## src/rtl/pll_seq_pkg.sv

```systemverilog
// Shared state encoding and parameter defaults for the PLL lock sequencer.
package pll_seq_pkg;

    typedef enum logic [2:0] {
        ST_PLL_RST   = 3'd0,
        ST_WAIT_LOCK = 3'd1,
        ST_SETTLE    = 3'd2,
        ST_RUN       = 3'd3,
        ST_PWRDN     = 3'd4,
        ST_FAIL      = 3'd5
    } state_t;

    localparam int RST_CYC_DEF      = 16;
    localparam int LOCK_TIMEOUT_DEF = 100000;
    localparam int SETTLE_CYC_DEF   = 1024;
    localparam int MAX_RETRY_DEF    = 4;

    function automatic int max3(input int a, input int b, input int c);
        int m;
        m = (a > b) ? a : b;
        return (m > c) ? m : c;
    endfunction

endpackage

```

## src/rtl/sync_2ff.sv

```systemverilog
// Two-flop synchronizer for a single asynchronous bit; resets to 0.
module sync_2ff (
    input  logic clk,
    input  logic rst,
    input  logic d,
    output logic q
);

    logic meta_reg;
    logic sync_reg;

    always_ff @(posedge clk or posedge rst) begin
        if (rst) begin
            meta_reg <= 1'b0;
            sync_reg <= 1'b0;
        end else begin
            meta_reg <= d;
            sync_reg <= meta_reg;
        end
    end

    assign q = sync_reg;

endmodule

```

## src/rtl/pll_lock_seq.sv

```systemverilog
// PLL reset/lock/settle sequencer with retry, failure and power-down handling.
// Optional lock-loss counter enabled by defining PLLSEQ_LOSS_CNT_EN.
module pll_lock_seq
    import pll_seq_pkg::*;
#(
    parameter int RST_CYC      = RST_CYC_DEF,
    parameter int LOCK_TIMEOUT = LOCK_TIMEOUT_DEF,
    parameter int SETTLE_CYC   = SETTLE_CYC_DEF,
    parameter int MAX_RETRY    = MAX_RETRY_DEF
) (
    input  logic       clk,
    input  logic       rst,
    input  logic       lock_i,
    input  logic       pwrdn_req_i,
    output logic       pll_rst_o,
    output logic       pll_pwrdn_o,
    output logic       dom_rst_o,
    output logic       ready_o,
    output logic       fail_o,
    output logic [2:0] state_o,
    output logic [3:0] retry_cnt_o,
    output logic [7:0] loss_cnt_o
);

    localparam int TW = $clog2(max3(RST_CYC, LOCK_TIMEOUT, SETTLE_CYC)) + 1;
    localparam logic [TW-1:0] RST_LAST     = TW'(RST_CYC - 1);
    localparam logic [TW-1:0] TIMEOUT_LAST = TW'(LOCK_TIMEOUT - 1);
    localparam logic [TW-1:0] SETTLE_LAST  = TW'(SETTLE_CYC - 1);
    localparam logic [3:0]    RETRY_LIMIT  = 4'(MAX_RETRY);

    logic lock;

    sync_2ff u_sync (
        .clk (clk),
        .rst (rst),
        .d   (lock_i),
        .q   (lock)
    );

    state_t          state_reg,  state_next;
    logic [TW-1:0]   timer_reg,  timer_next;
    logic [3:0]      retry_reg,  retry_next;
    logic            pll_rst_reg,   pll_rst_next;
    logic            pll_pwrdn_reg, pll_pwrdn_next;
    logic            dom_rst_reg,   dom_rst_next;
    logic            ready_reg,     ready_next;
    logic            fail_reg,      fail_next;

    always_comb begin
        state_next = state_reg;
        timer_next = '0;
        retry_next = retry_reg;

        case (state_reg)
            ST_PLL_RST: begin
                if (timer_reg == RST_LAST) state_next = ST_WAIT_LOCK;
                else                       timer_next = timer_reg + 1'b1;
            end
            ST_WAIT_LOCK: begin
                // Lock seen on the timeout cycle still counts as a lock.
                if (lock) begin
                    state_next = ST_SETTLE;
                end else if (timer_reg == TIMEOUT_LAST) begin
                    retry_next = retry_reg + 4'd1;
                    state_next = (retry_reg + 4'd1 == RETRY_LIMIT) ? ST_FAIL : ST_PLL_RST;
                end else begin
                    timer_next = timer_reg + 1'b1;
                end
            end
            ST_SETTLE: begin
                if (!lock) begin
                    state_next = ST_WAIT_LOCK;
                end else if (timer_reg == SETTLE_LAST) begin
                    state_next = ST_RUN;
                    retry_next = 4'd0;
                end else begin
                    timer_next = timer_reg + 1'b1;
                end
            end
            ST_RUN: begin
                if (!lock) state_next = ST_PLL_RST;
            end
            ST_PWRDN: begin
                if (!pwrdn_req_i) begin
                    state_next = ST_PLL_RST;
                    retry_next = 4'd0;
                end
            end
            ST_FAIL: begin
                state_next = ST_FAIL;
            end
            default: begin
                state_next = ST_PLL_RST;
            end
        endcase

        if (pwrdn_req_i) begin
            state_next = ST_PWRDN;
            timer_next = '0;
            retry_next = retry_reg;
        end

        // Outputs are decoded from the next state so they register alongside it.
        pll_rst_next   = (state_next != ST_WAIT_LOCK) && (state_next != ST_SETTLE)
                         && (state_next != ST_RUN);
        pll_pwrdn_next = (state_next == ST_PWRDN);
        dom_rst_next   = (state_next != ST_RUN);
        ready_next     = (state_next == ST_RUN);
        fail_next      = (state_next == ST_FAIL);
    end

    always_ff @(posedge clk or posedge rst) begin
        if (rst) begin
            state_reg     <= ST_PLL_RST;
            timer_reg     <= '0;
            retry_reg     <= 4'd0;
            pll_rst_reg   <= 1'b1;
            pll_pwrdn_reg <= 1'b0;
            dom_rst_reg   <= 1'b1;
            ready_reg     <= 1'b0;
            fail_reg      <= 1'b0;
        end else begin
            state_reg     <= state_next;
            timer_reg     <= timer_next;
            retry_reg     <= retry_next;
            pll_rst_reg   <= pll_rst_next;
            pll_pwrdn_reg <= pll_pwrdn_next;
            dom_rst_reg   <= dom_rst_next;
            ready_reg     <= ready_next;
            fail_reg      <= fail_next;
        end
    end

`ifdef PLLSEQ_LOSS_CNT_EN
    logic       loss_inc;
    logic [7:0] loss_reg;

    assign loss_inc = (state_reg == ST_RUN) && !lock && !pwrdn_req_i;

    always_ff @(posedge clk or posedge rst) begin
        if (rst)                              loss_reg <= 8'd0;
        else if (loss_inc && loss_reg != 8'hFF) loss_reg <= loss_reg + 8'd1;
    end

    assign loss_cnt_o = loss_reg;
`else
    assign loss_cnt_o = 8'd0;
`endif

    assign pll_rst_o   = pll_rst_reg;
    assign pll_pwrdn_o = pll_pwrdn_reg;
    assign dom_rst_o   = dom_rst_reg;
    assign ready_o     = ready_reg;
    assign fail_o      = fail_reg;
    assign state_o     = state_reg;
    assign retry_cnt_o = retry_reg;

endmodule

```

## config.mk

```make
export PLATFORM = ihp-sg13g2
export DESIGN_NAME = pll_lock_seq
export DESIGN_NICKNAME = d
export VERILOG_FILES = /design/src/rtl/pll_seq_pkg.sv /design/src/rtl/sync_2ff.sv /design/src/rtl/pll_lock_seq.sv
export SDC_FILE = /design/constraint.sdc
export NUM_CORES = 1
export LEC_CHECK = 0
export ABC_AREA = 1
export BUFFER_PORTS_ARGS = -buffer_cell sg13g2_buf_2
export CAP_MARGIN = 30
export CORE_MARGIN = 20
export CORE_UTILIZATION = 50
export DETAILED_ROUTE_END_ITERATION = 8
export GPL_TIMING_DRIVEN = 0
export PLACE_DENSITY_LB_ADDON = 0.05
export SLEW_MARGIN = 20
export SYNTH_ARGS = -nofsm -noshare
export SYNTH_HDL_FRONTEND = slang
export SYNTH_SLANG_ARGS = --single-unit
```

## constraint.sdc

```tcl
create_clock -name clk -period 2 [get_ports clk]
set_input_delay 0.2 -clock clk [delete_from_list [all_inputs] [get_ports clk]]
set_output_delay 0.2 -clock clk [all_outputs]
set_load 0.01 [all_outputs]
```

======== Word-level counts from Yosys, hierarchy flattened ========
Index checks and enable logic that the tools add are counted.
storage, ports and cells
  flip-flop bits (word level) ............. 32
  input port bits ......................... 4
  word-level logic and storage cells ...... 58
  output and inout port bits .............. 20
operators by class
  mux-type cells .......................... 21
  eq/ne operators ......................... 19
  reduce and logical (&&, ||, !) cells .... 5
  $add $sub $neg .......................... 2
  bitwise gates (word level) .............. 1
operator list
  kind                                              number
  2-to-1 mux 18 bit                                 6
  one-hot mux 18 bit (3 select lines)               1
  2-to-1 mux 3 bit                                  8
  adder 18 x 1 -> 18 bit (second input constant)    1
  == test 18 x 10 -> 1 bit (second input constant)  1
  == test 18 x 17 -> 1 bit (second input constant)  1
  == test 18 x 4 -> 1 bit (second input constant)   1
  2-to-1 mux 4 bit                                  4
  one-hot mux 3 bit (5 select lines)                1
  == test 3 bit (second input constant)             4
  one-hot mux 4 bit (3 select lines)                1
  == test 3 x 2 -> 1 bit (second input constant)    3
  != test 2 bit (second input constant)             3
  != test 3 x 2 -> 1 bit (second input constant)    2
  AND reduction 6 bit                               1
  adder 4 x 1 -> 4 bit (second input constant)      1
  == test 4 x 3 -> 1 bit (second input constant)    1
  == test 3 x 1 -> 1 bit (second input constant)    1
  zero test 3 bit                                   1
  != test 3 x 1 -> 1 bit (second input constant)    1
  nonzero test 3 bit                                1
  logical AND 1 bit                                 2
  != test 2 x 1 -> 1 bit (second input constant)    1
  NOT 1 bit                                         1

======== Logic depth before layout (Yosys ltp) ========
Gate-level depths: netlist of run 1.
  depth in word-level cells ............... 10
  mapped depth ............................ 12
  mapped depth without buffers ............ 12

======== Modules after synthesis ========
Synthesis of run 1 repeated with hierarchy kept, for this count alone.
second synthesis, totals
  cells, all modules ...................... 192
  area total of the unflattened synthesis .. 2899.4 sq um
modules (own cells, without submodules)
  module        times used  area each (sq um)  seq. area each (sq um)  cells each
  pll_lock_seq  1           2794.1             1469.7                  189
  sync_2ff      1           105.2              98.0                    3

======== Least setup slack after synthesis of run 1 ========
OpenSTA, ideal clock, no wires.
  path kind ............................... reg-to-reg
  start point ............................. register timer_reg[0]
  end point ............................... register timer_reg[16]
  data required time ...................... 1882 ps
  path buffers ............................ 0
  clock period less this slack ............ 1353 ps
  data arrival time ....................... 1236 ps
  cell stages (with the launch flop) ...... 10
  path slack .............................. 647 ps
  library setup time ...................... 118 ps
  cell sequence ........................... dfrbpq_1 > nand2_2 > nor3_2 > nand4_1 > nor3_2 > nand4_1 > nor3_1 > nand3_1 > nand2b_1 > nor2b_1
between the ends
  longest elaborated chain between the ends .. 5
  elaborated cells on any way between the ends .. 11
  those cells by class .................... add/sub: 1; eq/ne: 3; mux: 7
ends and longest elaborated chain
  what                                                  line                                                        RTL
  start, declared                                       pll_lock_seq.sv:41                                          logic [TW-1:0] timer_reg, timer_next;
  start signal, assigned                                pll_lock_seq.sv:124                                         timer_reg <= timer_next;
  adder 18 x 1 -> 18 bit, or another cell as far along  pll_lock_seq.sv:57, pll_lock_seq.sv:67, pll_lock_seq.sv:77
  2-to-1 mux 18 bit, on equally long branches           pll_lock_seq.sv:73, pll_lock_seq.sv:63
  2-to-1 mux 18 bit, on equally long branches           pll_lock_seq.sv:71, pll_lock_seq.sv:61
  one-hot mux 18 bit (3 select lines) (*)               pll_lock_seq.sv:54                                          case (state_reg)
  2-to-1 mux 18 bit (*)                                 pll_lock_seq.sv:97                                          if (pwrdn_req_i) begin
  named net timer_next[16]                              pll_lock_seq.sv:41
The timed path passes the listed nets; every way through them passes the cells marked *.
A chain may end at the register's enable or synchronous reset.

======== Final worst setup path of run 1 ========
  start point ............................. register timer_reg[0]
  end point ............................... register timer_reg[17]
The elaborated chain is that of the path after synthesis.

==> results.cfg, run 1 <==
[floorplan]
n_tap_cell = 0
ios = 24
core_area_sq_um = 5480
rows = 19
die_area_sq_um = 13600
die_y_um = 117
start_util = 0.535
fp.dieW_um = 117

[detailed_routing]
wire_per_inst_um = 19.9
wirelength_mm = 4.74
firstDrtPassIters = 4
drt.antenna.violating_nets = 0
num_vias = 1347
drtIter0Drc = 82
drcViolationCount = 0
routed_via_density = 5.66

[synth]
synth_comb_area_leader = simple AND/OR/NAND/NOR gates
synthMuxAreaShare = 0
ys_warn_count = 1
synthDistinctLibCells = 22
yosys.area_share.simple = 0.295
synthCells = 201
synth.top_cell.area_share = 0.535
syn_area_sq_um = 2930
netlist_top_cells_area = dfrbpq_1 53%, inv_1 6.9%, nor2_1 6.2%
synth_xor_area_frac = 0.00990
ys_seq_area_frac = 0.535
ys_ff_latch = 32
avgSynthCellArea_sq_um = 14.6
synth_compound_area_frac = 0.0675
yosys.area.top_type = dfrbpq_1

[global_routing]
grt_pass1_wl_mm = 7.97
first_global_vias = 1362
grt_max_degree = 9
gr-total-overflow = 0
groute.usage.overall = 0.0529
antenna_found_initial = 0

[setup_path]
path_buf_inv = 0
reg2reg_from = timer_reg[0]
crit_path_max_fanout = 5
worst_setup_path_end_kind = register
crit_path_max_incr_delay_ns = 0.24
reg2reg_to = timer_reg[17]
r2r_setup_slack_ns = 0.39
cp-start-kind = register
rr_worst_depth = 10
cp_cell_sequence = nand2_2 > nor3_2 > nand4_1 > nor3_2 > nand4_1 > nor2_1 > nand3_1 > nand2_1 > nand2_1 > nor2b_1
cp.arrival_ns = 1.71
crit_type = register to register
cpLargestDelayFamily = simple AND/OR/NAND/NOR gates
slowest_stage = nand4_1
crit_required_ns = 2.10

[clock_tree]
post_cts_resize_count = 0
cts_buffer_depth = 2
cts_root_buf = buf_4
ctsHtreeMaxLevel = 3
numClockSinks = 32
clock_latency_ns = 0.22
cts_setup_buffers = 0
clk_pin_slew_ns = 0.04
tritoncts = built
numCtsBuffers = 9
holdBufCountCts = 0

[flow_run]
cap_violations = 0

[power]
p_clk_frac = 0.234
seqPwrFrac = 0.705
p_comb_frac = 0.061
peakVddDrop_v = 0.00585
p_sw_frac = 0.156
p_switching_mw = 0.202
total_leakage_power_nw = 146
p_int_mw = 1.09
p_per_area_nw_per_um2 = 392

[sta]
hold_violations = 0
final_max_slew_viol_count = 0
slew_headroom = 0.887
grt_setup_unrepaired = false
report.final.setup_viol = 0
finalSetupTns_ns = 0
drv_fanout = 0
worst_slew_pin_slew_ns = 0.283
fin_skew_ns = 0.00364
period_share = 0.805
fmax_mhz = 621
period_needed_ns = 1.61

[finish]
layout_common_cells = 37 x inv_1, 32 x dfrbpq_1, 25 x nor2_1
regArea_sq_um = 1570
num_antenna_cells = 0
largest_reg_flops = 18
area_growth_pct = 12.3
multiInputGateArea_sq_um = 1090
fill_cells = 320
final_common_cell = inv_1
finalNetCount = 244
drive_above_1_share = 0.126
fin_area_sq_um = 3290

[min_path]
holdPathEnd = u_sync.meta_reg
min_path_cells = 1
min_path_type = primary input to register
holdCritStartpoint = lock_i

[placed_design]
port_buffers = 15
dpl_cell_area_sq_um = 3160
dp_hpwl_mm = 3.84
place_congestion = 0.529

[outcome]
outcome = completed
==> cells in the mapped netlist (all sizes together) <==
| master | n |
|---|---|
| a21oi | 12 |
| nand4 | 2 |
| tielo | 1 |
| nand3 | 9 |
| nor2b | 3 |
| and2 | 3 |
| nor4 | 4 |
| inv | 37 |
| nand2 | 26 |
| a21o | 2 |
| nor3 | 22 |
| nand2b | 1 |
| nand3b | 3 |
| and3 | 1 |
| xnor2 | 2 |
| o21ai | 7 |
| nor2 | 25 |
| buf | 9 |
| dfrbpq | 32 |
==> logic make-up after synthesis <==
group                     Yosys count
buffers and inverters              46
AOI/OAI and AO/OA                  21
and+or+nand+nor                    99
xor gates and xnor gates            2
other                               1
DFF                                32
==> metrics by stage <==
| stage | total power, mW | cells | hold slack, ns | setup slack (ns) | util |
|---|---|---|---|---|---|
| finish | 1.29 | 238 | 0.0700 | 0.390 | 0.601 |
| global route | 1.34 | 238 | 0.0462 | 0.187 | 0.601 |
| CTS | 1.30 | 238 | 0.0648 | 0.367 | 0.601 |
| detailed placement | 0.998 | 229 | 0.185 | 0.386 | 0.577 |
| global placement | 0.993 | 223 | 0.185 | 0.427 | 0.569 |
| floorplan | 0.964 | 208 | 0.184 | 0.647 | - |
==> layer usage <==
layer,global-route usage,wire [um],vias to the layer above
Metal1,-,-,728
Metal2,0.136,2530,598
Metal3,0.0825,2120,21
Metal4,0,86,0
Metal5,0,0,-
==> cell type report <==
type / count / area share
Buffer: 9 / 0.0198
Clock buffer: 9 / 0.0397
Inverter: 37 / 0.0612
Multi-Input combinational cell: 122 / 0.331
Sequential cell: 32 / 0.476
Tie cell: 8 / 0.0176
Timing Repair Buffer: 21 / 0.0545
==> power groups by stage <==
stage	combinational (mW)	clock [mW]	sequential (mW)
floorplan	0.0433	0	0.921
global placement	0.0752	0	0.918
detailed placement	0.0800	0	0.918
CTS	0.0803	0.310	0.909
global route	0.0905	0.335	0.911
finish	0.0792	0.302	0.910
==> worst max path at each step <==
stage / cells past startpoint / slack (ns) / to / from
after floorplan: 9 / 0.65 / timer_reg[16] / timer_reg[0]
after global placement: 9 / 0.43 / timer_reg[16] / timer_reg[0]
after detailed placement: 10 / 0.39 / timer_reg[17] / timer_reg[0]
after CTS: 10 / 0.37 / timer_reg[17] / timer_reg[0]
after global routing: 10 / 0.19 / timer_reg[17] / timer_reg[0]
final: 10 / 0.39 / timer_reg[17] / timer_reg[0]
No activity file was read; power rests on OpenSTA's default activity.
==> run 2, diff against run 1 <==
Settings changed: ABC_AREA 1 to 0.
Clock period 2 ns to 1.55 ns, I/O delays scaled along.
==> results.cfg, run 2 <==
[finish]
regArea_sq_um = 1570
multiInputGateArea_sq_um = 1310
layout_common_cells = 32 x dfrbpq_1, 25 x nor2_1, 22 x buf_1
fill_cells = 319
final_common_cell = dfrbpq_1
post_layout_nonfiller_instances = 227
area_growth_pct = 13.9
largest_reg_flops = 18
drive_above_1_share = 0.154
finalNetCount = 233
num_antenna_cells = 0

[sta]
fmax_mhz = 712
period_needed_ns = 1.40
final_max_slew_viol_count = 0
period_share = 0.906
hold_violations = 0
worst_slew_pin_slew_ns = 0.250
slew_headroom = 0.900
finalSetupTns_ns = 0
report.final.setup_viol = 0
drv_fanout = 0
grt_setup_unrepaired = false
fin_skew_ns = 0.00309

[synth]
avgSynthCellArea_sq_um = 16.6
ys_ff_latch = 32
yosysMostFrequentCell = dfrbpq_1
yosys_most_used_dff = dfrbpq_1
ys_warn_count = 1
ys_seq_area_frac = 0.515
synthDistinctLibCells = 29
synthCells = 183
netlist_top_cells_area = dfrbpq_1 51%, nor2_1 6.0%, xnor2_1 4.3%
syn_area_sq_um = 3040
yosys.area.top_type = dfrbpq_1
synthTopCellsByCount = 32 x dfrbpq_1, 25 x nor2_1, 13 x nand2_1, 13 x o21ai_1, 10 x buf_1
synth.top_cell.area_share = 0.515

[detailed_routing]
drtIter0Drc = 55
wirelength_mm = 4.84
dr_wl_metal3_mm = 2.22
wire_per_inst_um = 21.3
drt.antenna.violating_nets = 0
metal2_length_mm = 2.53
num_vias = 1308
routed_via_density = 5.76
drcViolationCount = 0
wl_metal4_um = 89
firstDrtPassIters = 4

[global_routing]
antenna_found_initial = 0
grt_pass1_wl_mm = 8.07
groute.usage.overall = 0.0525
grt_max_degree = 9
gr-total-overflow = 0
first_global_vias = 1333

[setup_path]
r2r_setup_slack_ns = 0.15
crit_path_max_fanout = 8
worst_setup_path_end_kind = register
reg2reg_from = timer_reg[0]
cp.arrival_ns = 1.50
cp-start-kind = register
reg2reg_to = retry_cnt_o[3]
crit_type = register to register
rr_worst_depth = 8
crit_required_ns = 1.65

[clock_tree]
clock_latency_ns = 0.21
tritoncts = built
holdBufCountCts = 0
numClockSinks = 32
numCtsBuffers = 9
cts_root_buf = buf_4
ctsHtreeMaxLevel = 3
cts_buffer_depth = 2
clk_pin_slew_ns = 0.04

[min_path]
min_path_cells = 1
min_path_type = primary input to register
holdPathEnd = u_sync.meta_reg
holdCritStartpoint = lock_i

[floorplan]
die_area_sq_um = 13900
n_tap_cell = 0
fp.dieW_um = 118
rows = 19
ios = 24
core_area_sq_um = 5580
start_util = 0.545
die_y_um = 118

[placed_design]
dp_cells = 216
port_buffers = 15
place_congestion = 0.519
dp_hpwl_mm = 3.73

[power]
p_per_area_nw_per_um2 = 469
peakVddDrop_v = 0.00985
total_leakage_power_nw = 144
p_total_mw = 1.63

[outcome]
outcome = completed

[flow_run]
cap_violations = 0
[run 2: cell type report]
class,instances,area share
sequential,32,0.452
tie,8,0.0167
multi-input combinational,127,0.377
buffer,14,0.0361
inverter,9,0.0141
clock buffer,9,0.0377
timing repair buffer,28,0.0669
[run 2: layer usage]
layer | up-vias | global-route usage | share of wire
Metal3 | 22 | 0.0858 | 0.46
Metal1 | 719 | - | -
Metal5 | - | 0 | 0.0021
Metal4 | 2 | 0 | 0.018
Metal2 | 565 | 0.130 | 0.52
[run 2: power by group]
group          internal [mW]  switching (mW)  total [mW]
Combinational         0.0332          0.0506      0.0838
Clock                  0.212           0.176       0.388
Sequential              1.14          0.0158        1.15
[run 2: metrics by stage]
| stage | setup slack, ns | cell area [sq um] | utilization | hold WS [ns] |
|---|---|---|---|---|
| final | 0.146 | 3470 | 0.621 | 0.0273 |
| after global routing | 0.0144 | 3470 | 0.621 | 0.00238 |
| after CTS | 0.0580 | 3440 | 0.616 | 0.0196 |
| after detailed placement | 0.0765 | 3310 | 0.593 | 0.189 |
| after global placement | 0.198 | 3230 | 0.579 | 0.184 |
| after floorplan | 0.332 | 3100 | - | 0.184 |
[run 2: repair_timing]
| item | CTS | global route |
|---|---|---|
| resized for setup | 0 | 2 |
| setup buffers | 0 | 2 |
| setup endpoints to repair | 0 | 7 |
[run 2: kinds of logic (layout without fill, tap and decap cells)]
family                 Yosys count  in the layout  synth area share
buffers and inverters           23             60            0.0572
AND/OR/NAND/NOR                 86             86             0.267
other                            1              8           0.00238
XOR/XNOR                        16             16            0.0763
multiplexers                     1              1           0.00596
flip-flops                      32             32             0.515
AO/OA/AOI/OAI                   24             24            0.0763
[run 2: how the worst max path moves through the flow]
| stage | from | to | cells after the start |
|---|---|---|---|
| 2_1_floorplan | timer_reg[6] | timer_reg[17] | 6 |
| 4_1_cts | timer_reg[0] | retry_cnt_o[2] | 8 |
| 6_report | timer_reg[0] | retry_cnt_o[3] | 8 |
| 5_1_grt | state_o[1] | retry_cnt_o[1] | 8 |
| 3_3_place_gp | timer_reg[6] | timer_reg[17] | 6 |
| 3_5_place_dp | timer_reg[0] | retry_cnt_o[2] | 8 |
[run 2: critical path: stages, from the launching register on]
cell and delay, ns:
dfrbpq_1 0.23, nand4_1 0.13, buf_4 0.11, buf_2 0.12, nor4_2 0.16, nand3_1 0.11
a21o_1 0.18, or4_1 0.21, nand3_1 0.04
==> run 3, diff against run 2 <==
Settings changed: CORE_ASPECT_RATIO set to 0.7, GPL_TIMING_DRIVEN 0 to 1.
==> results.cfg, run 3 (synthesis gave the netlist of run 2 again) <==
[outcome]
outcome = completed

[sta]
period_needed_ns = 1.42
fin_skew_ns = 0.00354
worst_slew_pin_slew_ns = 0.247
fin_hold_ws_ns = 0.0646
drv_fanout = 0
fin_ws_ns = 0.128
finalSetupTns_ns = 0
period_share = 0.917
report.final.setup_viol = 0
slew_headroom = 0.901
final_max_slew_viol_count = 0
grt_setup_unrepaired = false
fmax_mhz = 703
hold_violations = 0

[global_routing]
grt_max_degree = 9
antenna_found_initial = 0
grt_pass1_wl_mm = 8.28
first_global_vias = 1369
groute.usage.overall = 0.0543
gr-total-overflow = 0

[finish]
area_growth_pct = 10.3
drive_above_1_share = 0.140
multiInputGateArea_sq_um = 1300
largest_reg_flops = 18
regArea_sq_um = 1570
fill_cells = 302
num_antenna_cells = 0
finalNetCount = 221
layout_common_cells = 32 x dfrbpq_1, 25 x nor2_1, 16 x buf_2
final_common_cell = dfrbpq_1

[floorplan]
die_area_sq_um = 14000
start_util = 0.543
ios = 24
die_y_um = 105
fp.dieW_um = 133
rows = 16
n_tap_cell = 0
core_area_sq_um = 5600

[detailed_routing]
firstDrtPassIters = 4
wirelength_mm = 5.01
drt.antenna.violating_nets = 0
drtIter0Drc = 63
drcViolationCount = 0
wire_per_inst_um = 23.3
routed_via_density = 5.93
num_vias = 1275

[power]
p_per_area_nw_per_um2 = 486
p_clk_frac = 0.242
p_int_mw = 1.38
peakVddDrop_v = 0.00363
p_total_mw = 1.63
p_comb_frac = 0.049
total_leakage_power_nw = 155
p_sw_frac = 0.153
p_switching_mw = 0.250
seqPwrFrac = 0.709

[clock_tree]
clk_pin_slew_ns = 0.04
clock_latency_ns = 0.22
ctsHtreeMaxLevel = 3
cts_root_buf = buf_4
cts_setup_buffers = 0
tritoncts = built
numCtsBuffers = 9
post_cts_resize_count = 0
holdBufCountCts = 0
cts_buffer_depth = 2
numClockSinks = 32

[setup_path]
crit_path_max_fanout = 6
worst_setup_path_end_kind = register
crit_path_max_incr_delay_ns = 0.23
rr_worst_depth = 7
r2r_setup_slack_ns = 0.13
cp_cell_sequence = nand4_1 > buf_1 > nor4_2 > and3_2 > nand4_1 > xor2_1 > nor2_1
slowest_stage = dfrbpq_1
crit_type = register to register
crit_required_ns = 1.65
cp.arrival_ns = 1.52
crit_top_cell = nand4_1
reg2reg_to = timer_reg[17]
reg2reg_from = timer_reg[0]
cp-start-kind = register

[placed_design]
post-place-ws_ns = 0.171
port_buffers = 15
dp_hpwl_mm = 3.85
place_congestion = 0.494

[min_path]
holdCritStartpoint = pwrdn_req_i
min_path_type = primary input to register
min_path_cells = 1
holdPathEnd = pll_pwrdn_o

[flow_run]
cap_violations = 0
[run 3: layout make-up]
| class | instances | area share |
|---|---|---|
| multi-input combinational | 127 | 0.386 |
| clock buffer | 9 | 0.0389 |
| timing repair buffer | 30 | 0.0762 |
| inverter | 9 | 0.0146 |
| tie | 8 | 0.0173 |
| sequential | 32 | 0.467 |
[run 3: through the flow]
stage	instances	util	area [sq um]
final	215	0.599	3360
after global routing	215	0.599	3360
after CTS	214	0.596	3340
after detailed placement	205	0.573	3210
after global placement	205	0.573	3210
after floorplan	190	-	3100
[run 3: how the worst max path moves through the flow]
| stage | from | end | slack (ns) | cells past startpoint |
|---|---|---|---|---|
| after global routing | timer_reg[0] | timer_reg[17] | 0.005 | 7 |
| after global placement | timer_reg[0] | retry_cnt_o[0] | 0.19 | 7 |
| after CTS | timer_reg[0] | timer_reg[17] | 0.13 | 7 |
| final | timer_reg[0] | timer_reg[17] | 0.13 | 7 |
| after floorplan | timer_reg[6] | timer_reg[17] | 0.33 | 6 |
| after detailed placement | timer_reg[0] | retry_cnt_o[2] | 0.17 | 7 |
[run 3: metal layers]
layer / global-route usage / up-vias / routed length (um)
Metal1: - / 693 / -
Metal5: 0 / - / 0
Metal3: 0.0928 / 10 / 2360
Metal2: 0.129 / 572 / 2600
Metal4: 0 / 0 / 48
[run 3: critical path, delay by kind of cell, from the launching register on]
kind | cells | cell delay (ns)
buffers and inverters | 1 | 0.16
XOR/XNOR | 1 | 0.13
AND/OR/NAND/NOR | 5 | 0.78
flip-flops | 1 | 0.23
[run 3: power by group through the flow]
stage                     clock (mW)  sequential (mW)  combinational [mW]
after floorplan                    0             1.17              0.0477
after global placement             0             1.16              0.0772
after detailed placement           0             1.17              0.0785
after CTS                      0.405             1.15              0.0790
after global routing           0.442             1.16              0.0892
final                          0.395             1.15              0.0799
